File: src/rtl/execute_pkg.sv
// Shared types, constants and helpers for the RV64 execute stage.
// Pulled into the stage and its mul/div unit with import execute_pkg::*.
package execute_pkg;

    localparam int XLEN = 64;
    localparam logic [XLEN-1:0] MIN_S64 = {1'b1, {(XLEN-1){1'b0}}};
    localparam logic [31:0] MIN_S32 = 32'h8000_0000;

    typedef enum logic [2:0] {
        OP_NONE, OP_ALU, OP_LOAD, OP_STORE, OP_BRANCH, OP_JUMP
    } op_t;

    typedef enum logic [4:0] {
        ADD, SUB, AND, OR, XOR, SLL, SRL, SRA, SLT, SLTU,
        ADDW, SUBW, SLLW, SRLW, SRAW,
        MUL, MULW, DIV, DIVU, REM, REMU, DIVW, DIVUW, REMW, REMUW
    } alufunc_t;

    typedef enum logic [1:0] {IDLE, BUSY, DONE} muldiv_state_t;

    typedef struct packed {
        op_t      op;
        alufunc_t alufunc;
    } ctl_t;

    typedef struct packed {
        logic            valid;
        logic [XLEN-1:0] pc;
        logic [31:0]     raw_instr;
        logic [4:0]      dst;
        logic [XLEN-1:0] srca;
        logic [XLEN-1:0] srcb;
        ctl_t            ctl;
    } decode_data_t;

    typedef struct packed {
        logic            valid;
        logic [XLEN-1:0] pc;
        logic [31:0]     raw_instr;
        logic [4:0]      dst;
        logic [XLEN-1:0] aluout;
        ctl_t            ctl;
    } execute_data_t;

    function automatic logic is_muldiv(alufunc_t f);
        return f inside {MUL, MULW, DIV, DIVU, REM, REMU,
                         DIVW, DIVUW, REMW, REMUW};
    endfunction

    function automatic logic [XLEN-1:0] sext32(logic [31:0] v);
        return {{(XLEN-32){v[31]}}, v};
    endfunction

endpackage

File: src/rtl/execute_muldiv.sv
// Iterative RV64M unit: shift-add multiply, restoring divide.
// Operands are held as magnitudes; signs are fixed up on completion.
module execute_muldiv
    import execute_pkg::*;
#(
    parameter int BITS_PER_CYCLE = 1
) (
    input  logic            clk,
    input  logic            rst_i,
    input  logic            start_i,
    input  logic            flush_i,
    input  alufunc_t        op_i,
    input  logic [XLEN-1:0] a_i,
    input  logic [XLEN-1:0] b_i,
    output logic            busy_o,
    output logic            done_o,
    output logic [XLEN-1:0] result_o
);

    localparam int ITERS = XLEN / BITS_PER_CYCLE;
    localparam int CW = (ITERS > 1) ? $clog2(ITERS) : 1;

    muldiv_state_t   state_q;
    logic [CW-1:0]   cnt_q;
    logic [XLEN:0]   acc_q;
    logic [XLEN-1:0] a_q, b_q, result_q;
    logic            is_mul_q, is_rem_q, w_q, qneg_q, rneg_q;

    logic            mul_op, rem_op, w_op, s_op;
    logic [XLEN-1:0] xa, xb, ma, mb, min_x, early_raw, early_res;
    logic            dz, ovf;
    logic [XLEN:0]   acc_d;
    logic [XLEN-1:0] a_d, b_d, quo, rem_v, raw, fin;

    // Classify the incoming op.
    always_comb begin
        mul_op = 1'b0;
        rem_op = 1'b0;
        w_op   = 1'b0;
        s_op   = 1'b0;
        unique case (op_i)
            MUL:   mul_op = 1'b1;
            MULW:  begin mul_op = 1'b1; w_op = 1'b1; end
            DIV:   s_op = 1'b1;
            REM:   begin rem_op = 1'b1; s_op = 1'b1; end
            REMU:  rem_op = 1'b1;
            DIVW:  begin w_op = 1'b1; s_op = 1'b1; end
            DIVUW: w_op = 1'b1;
            REMW:  begin rem_op = 1'b1; w_op = 1'b1; s_op = 1'b1; end
            REMUW: begin rem_op = 1'b1; w_op = 1'b1; end
            default: ;
        endcase
    end

    // Extend W operands, take magnitudes, detect the early-out cases.
    always_comb begin
        xa = w_op ? (s_op ? sext32(a_i[31:0])
                          : {{(XLEN-32){1'b0}}, a_i[31:0]}) : a_i;
        xb = w_op ? (s_op ? sext32(b_i[31:0])
                          : {{(XLEN-32){1'b0}}, b_i[31:0]}) : b_i;
        ma = (s_op && xa[XLEN-1]) ? -xa : xa;
        mb = (s_op && xb[XLEN-1]) ? -xb : xb;
        min_x = w_op ? sext32(MIN_S32) : MIN_S64;
        dz  = ~mul_op & (xb == '0);
        ovf = s_op & (xa == min_x) & (xb == '1);
        if (dz) early_raw = rem_op ? xa : '1;
        else    early_raw = rem_op ? '0 : xa;
        early_res = w_op ? sext32(early_raw[31:0]) : early_raw;
    end

    // Resolve BITS_PER_CYCLE bits and form the signed final result.
    always_comb begin
        acc_d = acc_q;
        a_d   = a_q;
        b_d   = b_q;
        for (int i = 0; i < BITS_PER_CYCLE; i++) begin
            if (is_mul_q) begin
                if (b_d[0]) acc_d = acc_d + {1'b0, a_d};
                a_d = a_d << 1;
                b_d = b_d >> 1;
            end else begin
                acc_d = {acc_d[XLEN-1:0], a_d[XLEN-1]};
                a_d   = a_d << 1;
                if (acc_d >= {1'b0, b_d}) begin
                    acc_d  = acc_d - {1'b0, b_d};
                    a_d[0] = 1'b1;
                end
            end
        end
        quo   = qneg_q ? -a_d : a_d;
        rem_v = rneg_q ? -acc_d[XLEN-1:0] : acc_d[XLEN-1:0];
        raw   = is_mul_q ? acc_d[XLEN-1:0] : (is_rem_q ? rem_v : quo);
        fin   = w_q ? sext32(raw[31:0]) : raw;
    end

    // Control FSM and iterative datapath registers.
    always_ff @(posedge clk) begin
        if (rst_i) begin
            state_q  <= IDLE;
            cnt_q    <= '0;
            acc_q    <= '0;
            a_q      <= '0;
            b_q      <= '0;
            result_q <= '0;
            is_mul_q <= 1'b0;
            is_rem_q <= 1'b0;
            w_q      <= 1'b0;
            qneg_q   <= 1'b0;
            rneg_q   <= 1'b0;
        end else if (flush_i) begin
            state_q <= IDLE;
        end else begin
            unique case (state_q)
                IDLE: if (start_i) begin
                    is_mul_q <= mul_op;
                    is_rem_q <= rem_op;
                    w_q      <= w_op;
                    qneg_q   <= s_op & (xa[XLEN-1] ^ xb[XLEN-1]);
                    rneg_q   <= s_op & xa[XLEN-1];
                    acc_q    <= '0;
                    a_q      <= mul_op ? xa : ma;
                    b_q      <= mul_op ? xb : mb;
                    cnt_q    <= CW'(ITERS - 1);
                    if (dz || ovf) begin
                        result_q <= early_res;
                        state_q  <= DONE;
                    end else begin
                        state_q  <= BUSY;
                    end
                end
                BUSY: begin
                    acc_q <= acc_d;
                    a_q   <= a_d;
                    b_q   <= b_d;
                    cnt_q <= cnt_q - CW'(1);
                    if (cnt_q == '0) begin
                        result_q <= fin;
                        state_q  <= DONE;
                    end
                end
                DONE: state_q <= IDLE;
                default: state_q <= IDLE;
            endcase
        end
    end

    assign busy_o = ~rst_i & ~flush_i &
                    (((state_q == IDLE) & start_i) | (state_q == BUSY));
    assign done_o = ~rst_i & ~flush_i & (state_q == DONE);
    assign result_o = result_q;

endmodule

File: src/rtl/execute.sv
// RV64 execute stage: single-cycle ALU plus iterative mul/div.
// stallE holds decode while the mul/div unit is working.
module execute
    import execute_pkg::*;
#(
    parameter int BITS_PER_CYCLE = 1
) (
    input  logic          clk,
    input  logic          reset,
    input  decode_data_t  dataD,
    input  logic          flush,
    output execute_data_t dataE,
    output logic          stallE
);

    logic            md_sel, md_start, md_busy, md_done;
    logic [XLEN-1:0] md_result, alu_y, a, b;
    logic [31:0]     w32;
    logic [5:0]      sh;
    logic [4:0]      shw;

    assign a   = dataD.srca;
    assign b   = dataD.srcb;
    assign sh  = b[5:0];
    assign shw = b[4:0];

    assign md_sel   = is_muldiv(dataD.ctl.alufunc);
    assign md_start = dataD.valid & md_sel;

    execute_muldiv #(
        .BITS_PER_CYCLE(BITS_PER_CYCLE)
    ) u_muldiv (
        .clk     (clk),
        .rst_i   (reset),
        .start_i (md_start),
        .flush_i (flush),
        .op_i    (dataD.ctl.alufunc),
        .a_i     (a),
        .b_i     (b),
        .busy_o  (md_busy),
        .done_o  (md_done),
        .result_o(md_result)
    );

    // Single-cycle integer ALU; W ops work on 32 bits and sign-extend.
    always_comb begin
        alu_y = '0;
        w32   = '0;
        unique case (dataD.ctl.alufunc)
            ADD:  alu_y = a + b;
            SUB:  alu_y = a - b;
            AND:  alu_y = a & b;
            OR:   alu_y = a | b;
            XOR:  alu_y = a ^ b;
            SLL:  alu_y = a << sh;
            SRL:  alu_y = a >> sh;
            SRA:  alu_y = $signed(a) >>> sh;
            SLT:  alu_y = {{(XLEN-1){1'b0}}, $signed(a) < $signed(b)};
            SLTU: alu_y = {{(XLEN-1){1'b0}}, a < b};
            ADDW: begin w32 = a[31:0] + b[31:0]; alu_y = sext32(w32); end
            SUBW: begin w32 = a[31:0] - b[31:0]; alu_y = sext32(w32); end
            SLLW: begin w32 = a[31:0] << shw; alu_y = sext32(w32); end
            SRLW: begin w32 = a[31:0] >> shw; alu_y = sext32(w32); end
            SRAW: begin
                w32   = $signed(a[31:0]) >>> shw;
                alu_y = sext32(w32);
            end
            default: alu_y = '0;
        endcase
    end

    // Output bundle: pass-through fields plus the selected result.
    always_comb begin
        dataE.pc        = dataD.pc;
        dataE.raw_instr = dataD.raw_instr;
        dataE.dst       = dataD.dst;
        dataE.ctl       = dataD.ctl;
        dataE.aluout    = md_sel ? md_result : alu_y;
        dataE.valid     = md_sel ? md_done
                                 : (dataD.valid & ~flush & ~reset);
    end

    assign stallE = md_busy;

endmodule

File: config.mk
export PLATFORM = ihp-sg13g2
export DESIGN_NAME = execute
export DESIGN_NICKNAME = d
export VERILOG_FILES = /design/src/rtl/execute_pkg.sv /design/src/rtl/execute_muldiv.sv /design/src/rtl/execute.sv
export SDC_FILE = /design/constraint.sdc
export NUM_CORES = 2
export LEC_CHECK = 0
export BUFFER_PORTS_ARGS = -buffer_cell sg13g2_buf_2
export CAP_MARGIN = 20
export CORE_ASPECT_RATIO = 1.25
export CORE_UTILIZATION = 35
export CTS_BUF_LIST = sg13g2_buf_16
export DETAILED_ROUTE_END_ITERATION = 12
export PLACE_DENSITY_LB_ADDON = 0.25
export SYNTH_ARGS = -nofsm -noshare
export SYNTH_HDL_FRONTEND = slang
export SYNTH_SLANG_ARGS = --single-unit
File: constraint.sdc
create_clock -name clk -period 5.45 [get_ports clk]
set_input_delay 1.09 -clock clk [delete_from_list [all_inputs] [get_ports clk]]
set_output_delay 1.09 -clock clk [all_outputs]
set_load 0.01 [all_outputs]
==> impl_results.md <==
- Outcome: complete, but fails checks
- Failing checks: setup timing
- Max VDD drop: ~4400 uV
- Area growth, synth to finish: 6.03%
- CP Data Required Time: approximately 4.4 ns
- Max Clk Rate: ~180 MHz
- GP Congestion: roughly 0.78
- Number of port buffers: 207
- Pleak: 10800 nW
- CTS tree: done
- Sequential share of the synthesized area: 0.138
- Final Cell Area: 0.101 sq mm
- Hpwl dp: 327000 um
- Worst setup path end: dataE[19]
- Reg2Reg Depth: 29
- DP Area: 0.0974 sq mm
- Total GRT Usage: 0.152
- R2R Path Start: u_muldiv.b_q[0]
- Starting Density: 0.353
- MaxCap Viol Count: 0
- Cell Area, Synth: 0.0952 sq mm
- Synth Instances: 8872
- Synth top area cells: dfrbpq_1 14%, a21oi_1 8.7%, buf_1 8.4%, o21ai_1 8.2%, nor2_1 7.9%
- Vias per std cell: 7.44
- Die Height: 618 um
- DIE AREA: 0.310 sq mm
- Fin nets: a little under 10000
- Rows: 153
- DRC: 0
- Post-DRT Antenna Nets: 0
- Post-synthesis register bit count: roughly 270
- Iter 0 DRT Violations: 8365
- CP max stage cell: nand3_1
- Fin. Hold Viols: 0
- Pwr/cell area: 82.6 mW/mm^2
- Core Area: 0.270 sq mm
- Synth warnings: 1
- Max-fanout violation count: 0
- Cell taking the most area after synthesis: dfrbpq_1
- CTS HTree Levels: 3
- DR pass1 iterations: 8
- Reg-to-reg endpoint: u_muldiv.result_o[63]
- Root buf cell: buf_16
- CP Launch Type: input pin
- R2r setup slk: 0.43 ns
- CP endpoint kind: output pin
- Post-CTS Hold Fix Bufs: 0
- Crit Path Category: input pin to output pin
- Routed via count: 69720
- Number of I/O pins: 416
- Crit path largest cell delay: 0.25 ns
- Vias in the first global route: 62079
- Worst EP arrival: 4.47 ns
- Primary FF master, synth: dfrbpq_1
- Clock latency on the worst-skew pair: 0.30 ns
- Largest net degree at the start of global routing: 9
- Min Tclk post-route: 5.56 ns
- GRT overflow: 0
- Total power: 8.34 mW
- Fillers: 18410
- Setup crit start: dataD[19]
- Longest Clk Path Bufs: 3
- Actual slew at the worst max-slew pin: approximately 1.3 ns
- First-pass GRT wire length: approximately 530000 um
- Share of layout cells above drive strength 1: 0.0495
- Layout Skew: 0.0223 ns
- Post-synth cell types: 41
- Endpoints failing setup: 2
- Die Wd: between 500 and 600 um
- Slew Viols, Final: 0
- Initial antenna violation count: 1
- Final WL: roughly 380000 um
- Antenna Cells: 0
- Crit path top cell by count: buf_1
- CTS buffer count: 43
- Clk sink count: 269
- Slew headroom: 0.478
- Per-cell routed wire length: 40.7 um
- Crit-path max FO: 2
- Synth Area per Inst: roughly 11 sq um
- Area share of the largest cell type after synthesis: 0.138
- Final period utilization: 1.02
- Unrepaired setup endpoints after global routing: yes
- Final worst setup slack: -0.106 ns
- Layout Utilization: 0.374
- Reg clk slew, reported paths: 0.03 ns
- Tightest Hold Check Type: flop to flop
- # Taps: 0
how the worst min path moves through the flow:
stage                                      from                    end  cells after the start
after floorplan           u_muldiv.result_o[49]  u_muldiv.result_o[49]                      2
after global placement    u_muldiv.result_o[49]  u_muldiv.result_o[49]                      2
after detailed placement  u_muldiv.result_o[44]  u_muldiv.result_o[44]                      2
after CTS                 u_muldiv.result_o[49]  u_muldiv.result_o[49]                      2
after global routing      u_muldiv.result_o[49]  u_muldiv.result_o[49]                      2
final                     u_muldiv.result_o[49]  u_muldiv.result_o[49]                      2
stage by stage:
| stage | setup slack, ns | hold WS [ns] | TNS (ns) | cells |
|---|---|---|---|---|
| 2_1_floorplan | 0.281 | 0.261 | 0 | 9140 |
| 3_3_place_gp | -0.172 | 0.280 | -1.00 | 9236 |
| 3_5_place_dp | -0.123 | 0.279 | -1.47 | 9236 |
| 4_1_cts | 0.00767 | 0.296 | 0 | 9289 |
| 5_1_grt | -0.305 | 0.315 | -1.62 | 9371 |
| 6_report | -0.106 | 0.299 | -0.109 | 9371 |
flip-flops by register name (all words and copies together) (netlist names), 2 cells and up:
name               count
u_muldiv.acc_q        64
u_muldiv.state_q       2
u_muldiv.result_o     64
u_muldiv.b_q          64
u_muldiv.a_q          64
u_muldiv.cnt_q         6
cell usage after synthesis (30+ instances only):
master,n
buf_1,1096
nor2_1,1031
nand2_1,984
a21oi_1,915
o21ai_1,865
xnor2_1,387
mux2_1,321
inv_1,284
dfrbpq_1,269
nor3_1,269
nand3_1,262
a221oi_1,259
nand2b_1,228
buf_2,222
a22oi_1,220
and2_1,178
a21o_1,168
xor2_1,157
nor2b_1,143
nand4_1,136
nor4_1,90
or2_1,84
buf_4,69
and3_1,44
or3_1,42
or4_1,34
nand3b_1,30
where the power goes:
part           switching, mW  internal (mW)  total (mW)
logic                   2.25           1.23        3.48
clock network          0.743           1.31        2.06
registers             0.0575           2.74        2.80
critical path, delay by kind of cell:
kind | cells | cell delay, ns
and+or+nand+nor | 1 | 0.25
AOI/OAI and AO/OA | 1 | 0.22
xor gates and xnor gates | 1 | 0.15
buffers and inverters | 37 | 2.76
cells in the final DEF, fill, tap and decap left out, types with 157 or more instances in the layout:
master    instances
a22oi_1         220
mux2_1          321
dfrbpq_1        269
and2_1          176
inv_1           284
nand3_1         262
tiehi           269
nand2_1         979
xor2_1          157
a21o_1          168
buf_1          1241
nand2b_1        228
a221oi_1        259
o21ai_1         865
xnor2_1         387
buf_2           293
nor2_1         1028
nor3_1          262
a21oi_1         898
what timing repair did:
| action | 4_1_cts | 5_1_grt |
|---|---|---|
| setup endpoints to repair | 27 | 40 |
| gates resized for setup | 6 | 80 |
| pin swaps | 6 | 65 |
| setup buffers | 3 | 86 |
per-layer routing:
layer   GRT usage  vias up  routed length (um)
Metal2      0.357    32759              161000
Metal4     0.0531      412               67300
Metal5    0.00139        -                2940
Metal3      0.214     5628              150000
Metal1          -    30921                   -
final cells by class:
cell class / count / area [sq um] / area share
Clock buffer: 49 / 2220 / 0.0220
Clock inverter: 1 / 10.9 / 0.000108
Inverter: 286 / 1560 / 0.0155
Multi-Input combinational cell: 6908 / 69100 / 0.684
Sequential cell: 269 / 13200 / 0.131
Tie cell: 269 / 1950 / 0.0193
Timing Repair Buffer: 1589 / 12900 / 0.128
cells by family (layout without fill, tap and decap cells):
kind of cell / Yosys count / after routing / synth area share
muxes: 327 / 327 / 0.0636
other: 1 / 269 / 0.0000763
buffers and inverters: 1694 / 1925 / 0.138
xor gates and xnor gates: 544 / 544 / 0.0830
and+or+nand+nor: 3606 / 3606 / 0.320
AOI/OAI and AO/OA: 2431 / 2431 / 0.257
DFF: 269 / 269 / 0.138
Power figures use the tool's default switching activity.
